[src/rtl/axis_pl2ps_fifo_ctrl_if.sv]
// -----------------------------------------------------------------------------
// axis_if
//   Single-direction AXI4-Stream bundle used between the serial framer and the
//   downstream AXIS data FIFO.
//   tdata  : payload word
//   tkeep  : byte enables (one per payload byte)
//   tlast  : end of packet
//   tvalid : source has a beat
//   tready : sink accepts the beat
//   master : drives tdata/tkeep/tlast/tvalid, observes tready
//   slave  : observes tdata/tkeep/tlast/tvalid, drives tready
// -----------------------------------------------------------------------------
interface axis_if #(
    parameter int unsigned DATA_WIDTH = 32
) ();
    logic [DATA_WIDTH-1:0]   tdata;
    logic [DATA_WIDTH/8-1:0] tkeep;
    logic                    tlast;
    logic                    tvalid;
    logic                    tready;

    modport master (
        output tdata,
        output tkeep,
        output tlast,
        output tvalid,
        input  tready
    );

    modport slave (
        input  tdata,
        input  tkeep,
        input  tlast,
        input  tvalid,
        output tready
    );
endinterface

[src/rtl/axis_pl2ps_fifo_ctrl.sv]
// -----------------------------------------------------------------------------
// axis_pl2ps_fifo_ctrl
//   Serial-to-AXI4-Stream framer on the PL->PS path. Hunts the 1-bit/clk demod
//   stream for the start-frame delimiter (sent MSB first), captures the next
//   DATA_WIDTH bits LSB first and offers the word as a one-beat AXIS packet.
//   Bits arriving while a word is waiting for the FIFO are dropped.
// Ports
//   clk     : single clock, rising edge
//   rst     : synchronous, active-high reset
//   data_in : demodulated serial bit, sampled every clock
//   m_axis  : AXI4-Stream master (tdata/tkeep/tlast/tvalid out, tready in)
// -----------------------------------------------------------------------------
module axis_pl2ps_fifo_ctrl #(
    parameter int unsigned           DATA_WIDTH = 32,
    parameter int unsigned           SFD_WIDTH  = 8,
    parameter logic [SFD_WIDTH-1:0]  SFD        = 8'hD5
) (
    input  logic   clk,
    input  logic   rst,
    input  logic   data_in,
    axis_if.master m_axis
);

    localparam int unsigned CNT_W = (DATA_WIDTH > 1) ? $clog2(DATA_WIDTH) : 1;
    localparam logic [CNT_W-1:0] CNT_LAST = CNT_W'(DATA_WIDTH - 1);
    localparam int unsigned KEEP_W = DATA_WIDTH / 8;

    typedef enum logic [1:0] {
        ST_HUNT,
        ST_CAPTURE,
        ST_HOLD
    } state_e;

    state_e                  state_q,  state_d;
    // Only the SFD_WIDTH-1 older bits need storing: the live bit completes the
    // SFD_WIDTH-bit sliding window.
    logic [SFD_WIDTH-2:0]    sr_q,     sr_d;
    logic [CNT_W-1:0]        cnt_q,    cnt_d;
    logic [DATA_WIDTH-1:0]   tdata_q,  tdata_d;
    logic [KEEP_W-1:0]       tkeep_q,  tkeep_d;
    logic                    tlast_q,  tlast_d;
    logic                    tvalid_q, tvalid_d;
    logic [SFD_WIDTH-1:0]    window;

    assign window = {sr_q, data_in};

    // NOTE: every register, the payload word included, is cleared by reset so
    // the AXIS outputs are defined from the first cycle after reset.
    always_ff @(posedge clk) begin
        if (rst) begin
            // NOTE: sequential state uses non-blocking assignments so all
            // registers update together from the values sampled at the edge.
            state_q  <= ST_HUNT;
            sr_q     <= '0;
            cnt_q    <= '0;
            tdata_q  <= '0;
            tkeep_q  <= '0;
            tlast_q  <= 1'b0;
            tvalid_q <= 1'b0;
        end else begin
            state_q  <= state_d;
            sr_q     <= sr_d;
            cnt_q    <= cnt_d;
            tdata_q  <= tdata_d;
            tkeep_q  <= tkeep_d;
            tlast_q  <= tlast_d;
            tvalid_q <= tvalid_d;
        end
    end

    always_comb begin
        // NOTE: every signal driven here gets a hold-value default first, so no
        // path through the case statement can infer a latch.
        state_d  = state_q;
        sr_d     = sr_q;
        cnt_d    = cnt_q;
        tdata_d  = tdata_q;
        tkeep_d  = tkeep_q;
        tlast_d  = tlast_q;
        tvalid_d = tvalid_q;

        unique case (state_q)
            ST_HUNT: begin
                // Sliding window: never cleared on mismatch, so overlapping
                // partial delimiters are still found.
                sr_d = window[SFD_WIDTH-2:0];
                if (window == SFD) begin
                    state_d = ST_CAPTURE;
                    cnt_d   = '0;
                    sr_d    = '0;
                end
            end

            ST_CAPTURE: begin
                tdata_d[cnt_q] = data_in;
                if (cnt_q == CNT_LAST) begin
                    state_d  = ST_HOLD;
                    tvalid_d = 1'b1;
                    tkeep_d  = '1;
                    tlast_d  = 1'b1;
                end else begin
                    cnt_d = cnt_q + CNT_W'(1);
                end
            end

            ST_HOLD: begin
                // Serial bits are ignored here. Window is cleared on the way
                // back to HUNT so stale payload bits cannot fake a delimiter.
                if (m_axis.tready) begin
                    state_d  = ST_HUNT;
                    tvalid_d = 1'b0;
                    tkeep_d  = '0;
                    tlast_d  = 1'b0;
                    sr_d     = '0;
                end
            end

            default: begin
                state_d = ST_HUNT;
                sr_d    = '0;
            end
        endcase
    end

    // All outputs come straight from registers: no tready->tvalid comb path.
    assign m_axis.tdata  = tdata_q;
    assign m_axis.tkeep  = tkeep_q;
    assign m_axis.tlast  = tlast_q;
    assign m_axis.tvalid = tvalid_q;

endmodule

[src/flat_wrapper.sv]
// flat-port wrapper written by rule: the top's interface ports become plain ports
module axis_pl2ps_fifo_ctrl_flat 
#(
    parameter int unsigned           DATA_WIDTH = 32,
    parameter int unsigned           SFD_WIDTH  = 8,
    parameter logic [SFD_WIDTH-1:0]  SFD        = 8'hD5
)
  (clk, rst, data_in, m_axis_tdata, m_axis_tkeep, m_axis_tlast, m_axis_tvalid, m_axis_tready);
  axis_if #(.DATA_WIDTH(DATA_WIDTH)) m_axis_i ();
  input  logic clk;
  input  logic rst;
  input  logic data_in;
  output wire logic [$bits(m_axis_i.tdata)-1:0] m_axis_tdata;
  output wire logic [$bits(m_axis_i.tkeep)-1:0] m_axis_tkeep;
  output wire logic [$bits(m_axis_i.tlast)-1:0] m_axis_tlast;
  output wire logic [$bits(m_axis_i.tvalid)-1:0] m_axis_tvalid;
  input wire logic [$bits(m_axis_i.tready)-1:0] m_axis_tready;
  assign m_axis_tdata = m_axis_i.tdata;
  assign m_axis_tkeep = m_axis_i.tkeep;
  assign m_axis_tlast = m_axis_i.tlast;
  assign m_axis_tvalid = m_axis_i.tvalid;
  assign m_axis_i.tready = m_axis_tready;
  axis_pl2ps_fifo_ctrl #(.DATA_WIDTH(DATA_WIDTH), .SFD_WIDTH(SFD_WIDTH), .SFD(SFD)) u_core (.clk(clk), .rst(rst), .data_in(data_in), .m_axis(m_axis_i));
endmodule
[config.mk]
export PLATFORM = asap7
export DESIGN_NAME = axis_pl2ps_fifo_ctrl_flat
export DESIGN_NICKNAME = d
export VERILOG_FILES = /design/src/rtl/axis_pl2ps_fifo_ctrl_if.sv /design/src/rtl/axis_pl2ps_fifo_ctrl.sv /design/src/flat_wrapper.sv
export SDC_FILE = /design/constraint.sdc
export NUM_CORES = 1
export LEC_CHECK = 0
export BUFFER_PORTS_ARGS = -buffer_cell BUFx2_ASAP7_75t_R
export CELL_PAD_IN_SITES_DETAIL_PLACEMENT = 0
export CELL_PAD_IN_SITES_GLOBAL_PLACEMENT = 1
export CORE_MARGIN = 1
export CORE_UTILIZATION = 44
export CORNER = TC
export DETAILED_ROUTE_END_ITERATION = 6
export HOLD_SLACK_MARGIN = 12.0
export PLACE_DENSITY_LB_ADDON = 0.1
export SKIP_LAST_GASP = 1
export SYNTH_ARGS = -nofsm -noshare
export SYNTH_HDL_FRONTEND = slang
export SYNTH_SLANG_ARGS = --single-unit
[constraint.sdc]
# times in ps, capacitances in fF
create_clock -name clk -period 340 [get_ports clk]
set_clock_uncertainty 10 [all_clocks]
set_input_delay 34 -clock clk [delete_from_list [all_inputs] [get_ports clk]]
set_output_delay 34 -clock clk [all_outputs]
set_load 2 [all_outputs]
# Word level (Yosys, flattened, before mapping)
# Cells that the tools add are included.
# classes
magnitude_cmp	2
reduce_logical	8
bitwise	1
n_eq_ne	8
n_addsub	1
muxes	19
# op_table
cell	count
32-bit bitwise mux	1
7-bit one-hot mux with 3 select lines	1
7-bit two-way mux	2
5-bit two-way mux	2
5-bit one-hot mux with 2 select lines	1
3-bit AND reduction	3
8-bit equality test, second input constant	1
4-bit two-way mux	2
4-bit one-hot mux with 2 select lines	1
5-bit by 6-bit less-than comparator with 1-bit output, second input constant	1
2-bit two-way mux	3
2-bit one-hot mux with 3 select lines	1
5-bit by 1-bit adder with 5-bit output, second input constant	1
1-bit demux with 5-bit select	1
5-bit equality test, second input constant	1
5-bit by 1-bit >= comparator with 1-bit output, second input constant	1
2-bit by 1-bit inequality test with 1-bit output, second input constant	2
2-bit inequality test, second input constant	2
2-bit nonzero test	2
1-bit two-way mux	3
2-bit by 1-bit equality test with 1-bit output, second input constant	1
2-bit equality test, second input constant	1
2-bit logical NOT	1
1-bit one-hot mux with 2 select lines	1
other kinds (3)	3
# totals
elab_cells	45
reg_bits	51

# Logic depth before layout (Yosys ltp)
# Gate-level depths: netlist of the first run.
# depth
ltp_word	5
ltp_mapped	8

# Worst setup path before layout of the first run
# No wires, ideal clock.
# synth_timing
path_kind	register to register
start	reg u_core.cnt_q[4]
end	reg u_core.cnt_q[3]
path_stages_with_launch	8
n_path_buf	2
synth_period_minus_slack_ps	255.9
arrival_ps	225.2
t_required_ps	309.4
slack_ps	84.1
path_cell_list	DFFHQNx1 BUFx2 OR3x1 BUFx3 OA21x2 NAND3x1 OR5x1 OAI21x1
# synth_via
elab_chain_len	3
# synth_rtl
element	line_no	text
start, declared	axis_pl2ps_fifo_ctrl.sv:38	logic [CNT_W-1:0] cnt_q, cnt_d;
start signal, assigned	axis_pl2ps_fifo_ctrl.sv:63	cnt_q <= cnt_d;
5-bit equality test	axis_pl2ps_fifo_ctrl.sv:96	if (cnt_q == CNT_LAST) begin
2-bit inequality test (no line)	--	
3-bit AND reduction (no line)	--	
# No other way between the ends.
# A chain may end at the register's enable or synchronous reset.

# Final worst setup path of the first run
# layout_timing
start	reg u_core.state_q[1]
end	reg u_core.cnt_q[2]
# layout_via
elab_chain_len	3
# layout_rtl
element	line_no	text
start, declared	axis_pl2ps_fifo_ctrl.sv:34	state_e state_q, state_d;
start signal, assigned	axis_pl2ps_fifo_ctrl.sv:61	state_q <= state_d;
2-bit by 1-bit equality test with 1-bit output or 2-bit logical NOT (tied branches)	axis_pl2ps_fifo_ctrl.sv:82	unique case (state_q)
2-bit inequality test (no line), or another cell as far along	--	
3-bit AND reduction (no line)	--	
# Parallel ways exist; a longest one is shown, timed or not.

==> metrics list, run 1 <==
- Status: finished clean
* Final count of hold timing violations: 0
- Number of buffers and inverters on the critical path: 1
- Summed over all failing endpoints, the final setup total negative slack is 0 ps.
- Slowest cell on the critical path: DFFHQNx1
- In this run, post-CTS repair resized a total of 0 instances.
- The number of global-route vias before repair is 2218.
* ANT nets after route: 0
* Final worst-path cycle share: between 80% and 90%
- Across the run, the number of max-cap violations was 0.
- The clock passes through at most 2 buffers.
- In this design, the critical path's most frequently occurring cell is OAI21x1.
* Synthesized instance count: 286
- Summed over all nets, the switching power comes to between 0.05 and 0.06 mW.
- Combinational Power Share: 3.2%
- Worst rel slew slack: between 60% and 70%
* Routed wire length: between 600 and 700 microns
- Worst min-delay path category: input port to flip-flop
* Average wire per cell in the routed design: 1.59 microns
- The largest single stage delay on the critical path is 98 ps.
- Synthesis produced a netlist with a net count of 290.
* Count of boundary I/O pins: 42
* Data required time of the worst path: 373 ps
* Total placed cells including tap cells: ~360
* Max Clock Freq: 3.41 GHz
- After synthesis the cells add up to ~35 sq um.
- Sinks on the clock net: 47
* Number of antenna diodes: 0
* Number of input and output port buffers inserted: 41
- Share of the yosys chip area belonging to registers: around 40%
* Number of search-and-repair iterations in the first detailed-routing pass: 4
* Final RePlAce weighted congestion: 0.522
- The area growth from synthesis to layout is 11.2%.
* Total power density per cell area: 6640 mW/mm^2
- Each instance of the synthesized netlist takes up on average 0.121 sq um.
* Count of endpoints failing setup in the final report: 0
* Critical-path maximum fanout: 9
- GRT Residual Overflow: 0
- The floorplan has 32 rows.
- Sequential cells account for ~64% of the total power.
* Vias per cell: 6.38
- Data arrival time of the critical path: ~330 ps
- After legalization and detailed placement, the total HPWL measured 420 microns.
- Overall die area: 118 sq um
- The clock network accounts for between 30% and 40% of the total power.
- Count of state elements after synthesis: 47
* Die X-Extent: approximately 11 microns
- Subtracting the final worst setup slack from the clock period gives 293 ps.
- Global routing used 6.22% of the available tracks.
* Largest delay share family, worst path: compound AO/OA/AOI/OAI gates
- Pins over their slew limit: 0
- After filler insertion, the fill cell instance count of the layout stands at around 420.
- IR analysis of the VDD net gives a maximum drop of 1.62 mV.
- At the end of the flow the core is filled with cells to 50.4%.
- RSZ-0062 raised after global routing: no
* Pin count of the biggest net entering global routing: 33
* Number of non-filler instances in the completed layout: 378
- The first routing iteration left 35 violations.
* Synth cell types: 24
* Root cell of the clock tree: BUFx2
* Type of destination of the critical path: flip-flop
- CTS tree: built
- The final route contains roughly 2.4k vias.
- In this run switching power makes up 22.1% of total power.
- Of the cells placed in the final design, the portion with a size suffix greater than 1 is 30.3%.
- The analysis attributes to cell leakage a power of 37.4 nW.
- In the final design database the tool counted 317 nets.
* First-pass GRT wire length: 994 microns
* Source-to-sink clock delay at the later pin of the worst-skew pair: 57 ps
* Die boundary height: 10.9 microns
- Category of the critical setup timing path: flip-flop to flip-flop
- H-tree depth: 2
- Startpoint kind of the worst setup timing path: flip-flop
* Critical path cell sequence: NAND2x1, INVx1, OAI21x1, OA211x2, OAI21x1
* Internal portion of total power: 0.198 mW
* Yosys warning total: 1
- Effective utilization at floorplan: 45.4%
- After clock tree synthesis, the clock-pin slew on the worst setup and hold paths is between 40 and 50 ps.
* Actual transition at the worst max-transition pin: ~120 ps
- CTS buffer count: 5
* Placeable core region: around 76 sq um
* Post-detailed-route DRC marker count: 0
stage by stage:
step / total power [mW] / worst slack [ps] / hold WS (ps) / instance area (sq um)
2_1_floorplan: 0.177 / 84.1 / 39.1 / 34.5
3_3_place_gp: 0.178 / 55.3 / 50.5 / 37.1
3_5_place_dp: 0.178 / 52.4 / 48.7 / 37.1
4_1_cts: 0.257 / 48.4 / 21.4 / 38.4
5_1_grt: 0.261 / 35.1 / 21.8 / 38.4
6_report: 0.255 / 46.6 / 22.7 / 38.4
power groups by stage:
stage | clock network, mW | registers (mW) | logic (mW)
2_1_floorplan | 0 | 0.171 | 0.00601
3_3_place_gp | 0 | 0.171 | 0.00728
3_5_place_dp | 0 | 0.171 | 0.00718
4_1_cts | 0.0851 | 0.163 | 0.00839
5_1_grt | 0.0895 | 0.163 | 0.00879
6_report | 0.0833 | 0.163 | 0.00826
layout make-up:
cell class                 count  area [sq um]  area share, %
inverter                      46          2.07           5.40
tap                           64          1.87           4.87
multi-input combinational    161          16.1           42.0
sequential                    47          13.7           35.7
clock buffer                   8         0.714           1.86
timing repair buffer          52          3.91           10.2
placed cells by master (no fill, tap or decap), types with 6 or more instances in the layout:
cell / instances
INVx1: 45
AND3x1: 25
OAI22x1: 7
AO21x1: 18
OR2x2: 6
OAI21x1: 18
BUFx2: 55
AND2x2: 8
DFFHQNx1: 47
OR3x1: 25
OA211x2: 17
NAND2x1: 17
state kept, by name, summed over array words and instances (netlist names):
signal	flops
u_core.m_axis.tdata	32
u_core.sr_q	7
u_core.cnt_q	5
u_core.state_q	2
u_core.m_axis.tkeep	1
cell usage after synthesis, drive strengths merged:
master	count	share of area, %
AND2	8	2.0
AND3	25	6.3
AND4	1	0.30
AO21	18	4.6
AO31	1	0.68
AOI21	3	1.0
AOI211	1	0.51
BUF	32	7.6
DFFHQN	47	40
INV	46	6.0
NAND2	17	4.3
NAND3	1	0.46
NOR2	4	1.0
OA21	2	0.59
OA211	17	5.7
OAI21	18	6.1
OAI22	7	3.0
OR2	6	1.5
OR3	25	6.3
OR4	4	1.2
OR5	3	1.0
final timing paths:
check,from,end,slack (ps),cells after the start
worst max register to register,u_core.state_q[1]$_SDFFE_PP0P_,u_core.cnt_q[2]$_SDFFE_PP0P_,47,5
worst max-delay path,u_core.state_q[1]$_SDFFE_PP0P_,u_core.cnt_q[2]$_SDFFE_PP0P_,47,5
worst min register to register,u_core.m_axis.tkeep[2]$_SDFFE_PP0P_,u_core.m_axis.tkeep[2]$_SDFFE_PP0P_,49,1
worst min-delay path,data_in,u_core.sr_q[0]$_SDFFE_PP0P_,23,5
layer usage:
metal / routed length [microns] / global-route usage (%) / part of all wire (%)
M7: 0 / 0 / 0
M6: 0 / 0 / 0
M5: 16 / 1.91 / 2.7
M4: 40 / 2.01 / 6.7
M3: 276 / 11.4 / 46
M2: 267 / 15.1 / 44
worst min-delay path, stage by stage:
cell     delay [ps]
BUFx2            15
BUFx2            19
INVx1            11
OAI22x1           9
AND2x2           19
logic make-up after synthesis:
| family | count (synthesis) | synth area share [%] |
|---|---|---|
| and+or+nand+nor | 94 | 24.5 |
| buffers and inverters | 78 | 13.6 |
| AOI/OAI and AO/OA | 67 | 22.1 |
| DFF | 47 | 39.7 |
what timing repair did:
item                                   in CTS  in global routing
endpoints found under the hold margin       7                  0
hold buffers                                7                  0
setup buffers                               0                  0
No activity file was read; power rests on OpenSTA's default activity.
==> run 2: changes to the inputs <==
Settings changed: ABC_AREA set to 1, CORE_UTILIZATION 44 to 45.
==> run 2 against run 1 <==
Compared with the run above: first-iteration DRC count up 60%; synthesized cell count up 6.3%; power up 1.2%; global-route usage up 0.21 points; routed wire length up 6.0%; sequential power about the same; cell count up 5.3%; combinational power up 33%; largest power group unchanged; sequential cell count unchanged.
==> metrics list, run 2 <==
- Root cell of the clock tree: BUFx2 (unchanged)
- Final RePlAce weighted congestion: 0.502 (was 0.522)
* Synth cell types: 23 (was 24)
* Ys flop type: DFFHQNx1 (unchanged)
- Most common library cells after synthesis: INVx1, DFFHQNx1, AOI21x1 (was DFFHQNx1, INVx1, AND3x1, OR3x1, BUFx2).
- The number of synthesized register bits was 47 (unchanged).
* Cell with the most instances after synthesis: INVx1 (was DFFHQNx1)
- Total non-filler cell area in the finished layout: 41.1 sq um (was 38.4 sq um)
* Clock slew seen by the registers of the worst setup and hold paths: 41 ps (was 42 ps)
- Synthesized instance count: 304 (was 286)
- The y dimension of the die is 11.1 microns (was 10.9 microns).
- The core outline area came to 80.8 sq um (was 76.0 sq um).
- The worst-case headroom to the max-slew limit came to 63.2% (was 63.5%).
- Pin count of the biggest net entering global routing: 24 (was 33)
- The number of nets in the layout is 335 (was 317).
* Count of boundary I/O pins: 42 (unchanged)
- The start of the worst register-to-register path was u_core.state_q[1]$_SDFFE_PP0P_ (unchanged).
- Top cells by area, synth: DFFHQNx1, AOI21x1, NAND3x1, AO21x1, INVx1 (was DFFHQNx1, AND3x1, OR3x1, OAI21x1, OA211x2)
- The slowest cell on the critical path is DFFHQNx1 (unchanged).
- The launch point of the critical path is u_core.state_q[1]$_SDFFE_PP0P_ (unchanged).
- GRT Residual Overflow: 0 (unchanged)
* Largest delay share family, worst path: simple AND/OR/NAND/NOR gates (was compound AO/OA/AOI/OAI gates)
- The overall fraction of global-route tracks in use is 6.43% (was 6.22%).
- Cell area after technology mapping: 37.5 sq um (was 34.5 sq um)
- The total setup buffers inserted after CTS was 0 (unchanged).
- The TritonCTS buffer count is 5 (unchanged).
- The buffer levels on the longest clock path was 2 (unchanged).
- Combinational Power Share: 4.3% (was 3.2%)
- Critical path cell sequence: INVx4, NOR2x2, AND3x1, BUFx3, NAND3x1, AOI21x1 (was NAND2x1, INVx1, OAI21x1, OA211x2, OAI21x1)
- The area growth from synthesis to final layout came to 9.77% (was 11.2%).
* Status: finished clean (unchanged)
* Die X-Extent: 11.1 microns (was 10.9 microns)
- Share of the yosys chip area belonging to registers: 36.6% (was 39.7%)
- The ratio of routed vias to standard cells is 6.02 (was 6.38).
- The total half-perimeter wirelength after legalization and detailed placement came to 469 microns (was 420 microns).
* Final worst-path cycle share: 81.5% (was 86.3%)
* Number of search-and-repair iterations in the first detailed-routing pass: 2 (was 4)
- CTS tree: built (unchanged)
- The post-placement cell area is 40.3 sq um (was 37.1 sq um).
- The final number of max-transition violations came to 0 (unchanged).
- Post-Synthesis Net Count: 308 (was 290)
* Source-to-sink clock delay at the later pin of the worst-skew pair: 55 ps (was 57 ps)
- Count of hold-fix buffers inserted at cts: 2 (was 7)
* Startpoint kind of the worst setup timing path: flip-flop (unchanged)
- The share of final-layout standard cells stronger than drive strength 1 came to 25.6% (was 30.3%).
- The count of max-cap constraint violations is 0 (unchanged).
- The number of port buffers was 41 (unchanged).
- Cell count of the worst reg-to-reg path: 6 (was 5)
* First-pass GRT wire length: 1040 microns (was 994 microns)
* Net switching power figure: 0.0601 mW (was 0.0563 mW)
* Max Clock Freq: 3.61 GHz (was 3.41 GHz)
* Register share of total power: 63.1% (was 64.1%)
- H-tree depth: 2 (unchanged)
* RSZ-0062 raised after global routing: no (unchanged)
- The peak per-stage delay on the critical path is 83 ps (was 98 ps).
* Sinks on the clock net: 47 (unchanged)
* Leading cell type in the layout, fill and taps excluded: INVx1 (was BUFx2)
- Critical-path maximum fanout: 12 (was 9)
- Top library cells by usage in the layout, fill and taps aside: INVx1, BUFx2, DFFHQNx1 (was BUFx2, DFFHQNx1, INVx1)
- The class of the most critical setup path is flip-flop to flip-flop (unchanged).
- Number of cells upsized or downsized after cts: 0 (unchanged)
* Effective utilization at floorplan: 46.4% (was 45.4%)
* # rows: 33 (was 32)
* Yosys warning total: 1 (unchanged)
- The die area came to 124 sq um (was 118 sq um).
* Number of buffers and inverters on the critical path: 2 (was 1)
- The via total after detailed routing was 2396 (was 2410).
* Count of endpoints failing setup in the final report: 0 (unchanged)
- The power after layout came to 0.258 mW (was 0.255 mW).
- Data required time of the worst path: 372 ps (was 373 ps)
* Post-Syn Area per Cell: 0.123 sq um (was 0.121 sq um)
- The arrival time reported for the critical path endpoint was 309 ps (was 327 ps).
* Peak supply drop: 1.68 mV (was 1.62 mV)
- Clock share of power: 32.6% (was 32.7%)
* Setup total negative slack: 0 ps (unchanged)
- Leakage power: 37.9 nW (was 37.4 nW)
* Internal portion of total power: 0.198 mW (about the same)
- The number of global-route vias before repair came to 2289 (was 2218).
- Type of destination of the critical path: flip-flop (unchanged)
- Destination of the critical timing path: u_core.m_axis.tdata[9]$_SDFFE_PP0P_ (was u_core.cnt_q[2]$_SDFFE_PP0P_)
* Synth top area share: 36.6% (was 39.7%)
- The actual transition at the worst max-transition pin came to 118 ps (was 117 ps).
- The number of nets with antenna violations after routing is 0 (unchanged).
- Total power density per cell area: 6270 mW/mm^2 (was 6640 mW/mm^2)
- Number of antenna diodes: 0 (unchanged)
* Setup slack, reg-to-reg: 63 ps (was 47 ps)
* Routed wire length: 637 microns (was 601 microns)
- The switching share of power was 23.3% (was 22.1%).
- The post-route minimum period is 277 ps (was 293 ps).
* Cell type with the highest aggregate area in the netlist: DFFHQNx1 (unchanged)
* Post-detailed-route DRC marker count: 0 (unchanged)
- The proportion of synthesized flip-flops having asynchronous set or reset came to 0% (unchanged).
- Crit. path cell count: 6 (was 5)
- Number of flip-flops under the largest register name: 32 (unchanged)
* Detailed Route Iter0 Violations: 56 (was 35)
* Worst min-delay path category: input port to flip-flop (unchanged)
- The post-detailed-route wirelength per cell came to 1.60 microns (was 1.59 microns).
* R2R Path End: u_core.m_axis.tdata[9]$_SDFFE_PP0P_ (was u_core.cnt_q[2]$_SDFFE_PP0P_)
- The hold violation total from the final report was 0 (unchanged).
-- run 2: worst min path at each step --
stage / slack, ps / cells past startpoint / from / end
floorplan: 38 / 2 / data_in / u_core.m_axis.tdata[31]$_SDFFE_PP0P_
global placement: 55 / 2 / u_core.m_axis.tdata[8]$_SDFFE_PP0P_ / u_core.m_axis.tdata[8]$_SDFFE_PP0P_
detailed placement: 56 / 2 / u_core.m_axis.tdata[5]$_SDFFE_PP0P_ / u_core.m_axis.tdata[5]$_SDFFE_PP0P_
CTS: 15 / 3 / data_in / u_core.sr_q[0]$_SDFFE_PP0P_
global route: 16 / 3 / data_in / u_core.sr_q[0]$_SDFFE_PP0P_
finish: 17 / 3 / data_in / u_core.sr_q[0]$_SDFFE_PP0P_
-- run 2: area by class of cell --
type	count	area, sq um
Clock buffer	8	0.714
Fill cell	473	39.7
Inverter	62	2.80
Multi-Input combinational cell	169	18.5
Sequential cell	47	13.7
Tap cell	66	1.92
Timing Repair Buffer	46	3.46
-- run 2: kinds of logic after synthesis --
family | synth area share (%)
AOI/OAI and AO/OA | 24.9
xor gates and xnor gates | 0.428
buffers and inverters | 14.0
DFF | 36.6
and+or+nand+nor | 24.2
-- run 2: metal layers --
layer  global-route usage (%)  up-vias  routed length, microns
M7                          0        -                       0
M6                          0        0                       0
M5                       2.00        0                      21
M4                       1.96       28                      35
M3                       12.4       74                     291
M2                       15.0     1280                     289
M1                          -     1014                       -
-- run 2: stage by stage --
stage | hold slack (ps) | utilization [%] | setup WS, ps | instances
after floorplan | 37.8 | - | 86.1 | 304
after global placement | 55.4 | 49.8 | 68.2 | 388
after detailed placement | 55.9 | 49.8 | 66.7 | 388
after CTS | 15.5 | 50.9 | 61.3 | 398
after global routing | 15.8 | 50.9 | 50.6 | 398
final | 16.5 | 50.9 | 62.9 | 398
-- run 2: power groups by stage --
| stage | Clock (mW) | Sequential [mW] | Combinational, mW |
|---|---|---|---|
| after floorplan | 0 | 0.170 | 0.00950 |
| after global placement | 0 | 0.170 | 0.0107 |
| after detailed placement | 0 | 0.170 | 0.0108 |
| after CTS | 0.0863 | 0.163 | 0.0112 |
| after global routing | 0.0898 | 0.163 | 0.0117 |
| final | 0.0841 | 0.163 | 0.0110 |
-- run 2: worst register-to-register path: cells and delay by family, from the launching register on --
| family | cells | stage delay, ps |
|---|---|---|
| simple gates | 3 | 97 |
| buf+inv | 2 | 61 |
| flops | 1 | 83 |
| compound gates | 1 | 13 |
==> run 3: changes to the inputs <==
Settings changed: CORE_UTILIZATION 45 to 41.
Clock period 340 ps to 240 ps, I/O delays scaled along.
==> run 3 against run 2 <==
Compared with the run above: cell area rose by 11%; global-route usage grew 0.11 points; critical path depth up 1; non-clock buffer count is 46 higher; via count up 9.6%; critical path type unchanged; combinational power is 59% higher; clock-buffer cell count stayed put; sequential power increased by 41%; register-to-register slack worse by 59 ps; power up 41%; largest cell class unchanged; sequential share of layout area shrank 3.2 points.
==> metrics list, run 3 (synthesized netlist as in run 2, its figures left out) <==
- The number of sinks handled by clock tree synthesis came to 47 (unchanged).
- Overall die area: 134 sq um (was 124 sq um)
- Max Clock Freq: 4.23 GHz (was 3.61 GHz)
- The total wire length after detailed routing was 695 microns (was 637 microns).
* CTS tree: built (unchanged)
* Data required time of the worst path: 270 ps (was 372 ps)
- Clock slew seen by the registers of the worst setup and hold paths: 41 ps (about the same)
* Via count of the first global-routing pass: 2555 (was 2289)
* Effective utilization at floorplan: 41.7% (was 46.4%)
* Total power density per cell area: 7950 mW/mm^2 (was 6270 mW/mm^2)
- Final count of hold timing violations: 0 (unchanged)
- The buffer levels on the longest clock path came to 2 (unchanged).
- The worst-case headroom to the max-slew limit came to 74.1% (was 63.2%).
* Status: finished clean (unchanged)
- Critical path cell sequence: INVx4, NOR2x2, BUFx4f, AND3x2, BUFx6f, AO21x1, AOI21x1 (was INVx4, NOR2x2, AND3x1, BUFx3, NAND3x1, AOI21x1)
- The flip-flop count of the largest register after layout was 32 (unchanged).
- Detailed Route Iter0 Violations: 42 (was 56)
- Post-layout net count: 381 (was 335)
* Worst Setup Slack post-DPL: 2.53 ps (was 66.7 ps)
- Die boundary height: 11.6 microns (was 11.1 microns)
- Cell count of the worst reg-to-reg path: 7 (was 6)
- The row count was 35 (was 33).
* GRT Residual Overflow: 0 (unchanged)
* CTS buffer count: 5 (unchanged)
- Leakage power: 47.8 nW (was 37.9 nW)
- Startpoint kind of the worst setup timing path: flip-flop (unchanged)
* Number of input and output port buffers inserted: 41 (unchanged)
- The clock latency of the later-clocked register in the worst-skew pair was 56 ps (was 55 ps).
- The path class of the lowest-slack min-delay path was input port to flip-flop (unchanged).
* Final RePlAce weighted congestion: 0.519 (was 0.502)
* Peak supply drop: 2.81 mV (was 1.68 mV)
- Average wire per cell in the routed design: 1.55 microns (was 1.60 microns)
* Die X-Extent: 11.6 microns (was 11.1 microns)
- Pin count of the biggest net entering global routing: 28 (was 24)
* Top library cells by usage in the layout, fill and taps aside: INVx1, BUFx2, DFFHQNx1 (unchanged)
* Sum of net half-perimeters after detailed placement: 510 microns (was 469 microns)
- Cells on Worst Hold Path: 5 (was 3)
* Slowest cell on the critical path: DFFHQNx2 (was DFFHQNx1)
- Placeable core region: 89.8 sq um (was 80.8 sq um)
* Critical-path maximum fanout: 6 (was 12)
* Post-detailed-route DRC marker count: 0 (unchanged)
- The setup TNS after final layout is 0 ps (unchanged).
- The CTS H-tree depth is 2 (unchanged).
- Overall global routing resource usage: 6.53% (was 6.43%)
- Leading cell type in the layout, fill and taps excluded: INVx1 (unchanged)
- The number of optimization iterations in the first detailed-route pass came to 2 (unchanged).
* Vias per cell: 5.86 (was 6.02)
- The area growth from synthesis to final layout came to 21.7% (was 9.77%).
* Final worst-path cycle share: 98.5% (was 81.5%)
- Time the worst path needs with I/O delays and setup: 236 ps (was 277 ps)
* RSZ-0062 raised after global routing: yes (was no)
* Final worst-path setup slack: 3.58 ps (was 62.9 ps)
- The class of the most critical setup path was flip-flop to flip-flop (unchanged).
- The actual transition at the worst max-transition pin is 82.7 ps (was 118 ps).
- Root cell of the clock tree: BUFx2 (unchanged)
- Fillcell total: 521 (was 473)
- Data arrival time of the critical path: 266 ps (was 309 ps)
- The final number of max-transition violations came to 0 (unchanged).
- First-pass GRT wire length: 1160 microns (was 1040 microns)
- Count of boundary I/O pins: 42 (unchanged)
- The count of max-cap constraint violations came to 0 (unchanged).
* ANT nets after route: 0 (unchanged)
* Type of destination of the critical path: flip-flop (unchanged)
* Via count: 2627 (was 2396)
- The peak per-stage delay on the critical path was 75 ps (was 83 ps).
* Number of antenna diodes: 0 (unchanged)
- The count of endpoints failing setup in the final report came to 0 (unchanged).
- The share of final-layout standard cells stronger than drive strength 1 was 35.4% (was 25.6%).
- The power after layout is 0.362 mW (was 0.258 mW).
run 3: worst paths after layout:
path | startpoint | to | slack [ps]
max reg2reg | u_core.state_q[1]$_SDFFE_PP0P_ | u_core.m_axis.tdata[13]$_SDFFE_PP0P_ | 4
min | rst | u_core.m_axis.tdata[31]$_SDFFE_PP0P_ | 15
max | u_core.state_q[1]$_SDFFE_PP0P_ | u_core.m_axis.tdata[13]$_SDFFE_PP0P_ | 4
min reg2reg | u_core.m_axis.tdata[31]$_SDFFE_PP0P_ | u_core.m_axis.tdata[31]$_SDFFE_PP0P_ | 54
run 3: where the power goes:
group	switching, mW	leakage, nW	internal, mW	total, mW
clock	0.0740	0.682	0.0405	0.114
combinational	0.0129	36.7	0.00458	0.0175
sequential	0.000389	10.4	0.230	0.230
total	0.0873	47.8	0.275	0.362
run 3: through the flow:
stage / hold slack, ps / instances / cell area (sq um) / utilization [%]
final: 15.2 / 448 / 45.6 / 50.8
after global routing: 13.7 / 448 / 45.6 / 50.8
after CTS: 12.3 / 441 / 44.8 / 49.9
after detailed placement: 51.8 / 423 / 43.3 / 48.2
after global placement: 51.1 / 423 / 43.3 / 48.2
after floorplan: 27.8 / 304 / 37.5 / -
run 3: area by class of cell:
class,count,area [sq um],share of cell area [%]
repair buffers,92,7.80,17.1
inverters,62,2.80,6.14
clock buffers,8,0.671,1.47
well taps,70,2.04,4.48
multi-input cells,169,18.5,40.7
flip-flops and latches,47,13.7,30.1
run 3: layer usage:
layer	global-route usage [%]	vias to the layer above	wire, microns
M1	-	1106	-
M5	1.63	0	22
M7	0	-	0
M2	15.0	1394	302
M3	13.3	96	331
M6	0	0	0
M4	1.90	31	39
run 3: critical path, delay by kind of cell, from the launching register on:
kind                   cells  cell delay, ps
AND/OR/NAND/NOR            2              38
flip-flops                 1              75
AO/OA/AOI/OAI              2              36
buffers and inverters      3              61
run 3: what timing repair did:
action | CTS | global route
endpoints found under the setup margin | 16 | 25
pin swaps | 1 | 2
hold buffers | 6 | 0
cloned | 1 | 0
resized for setup | 2 | 6
setup buffers | 3 | 7
hold endpoints to repair | 9 | 0
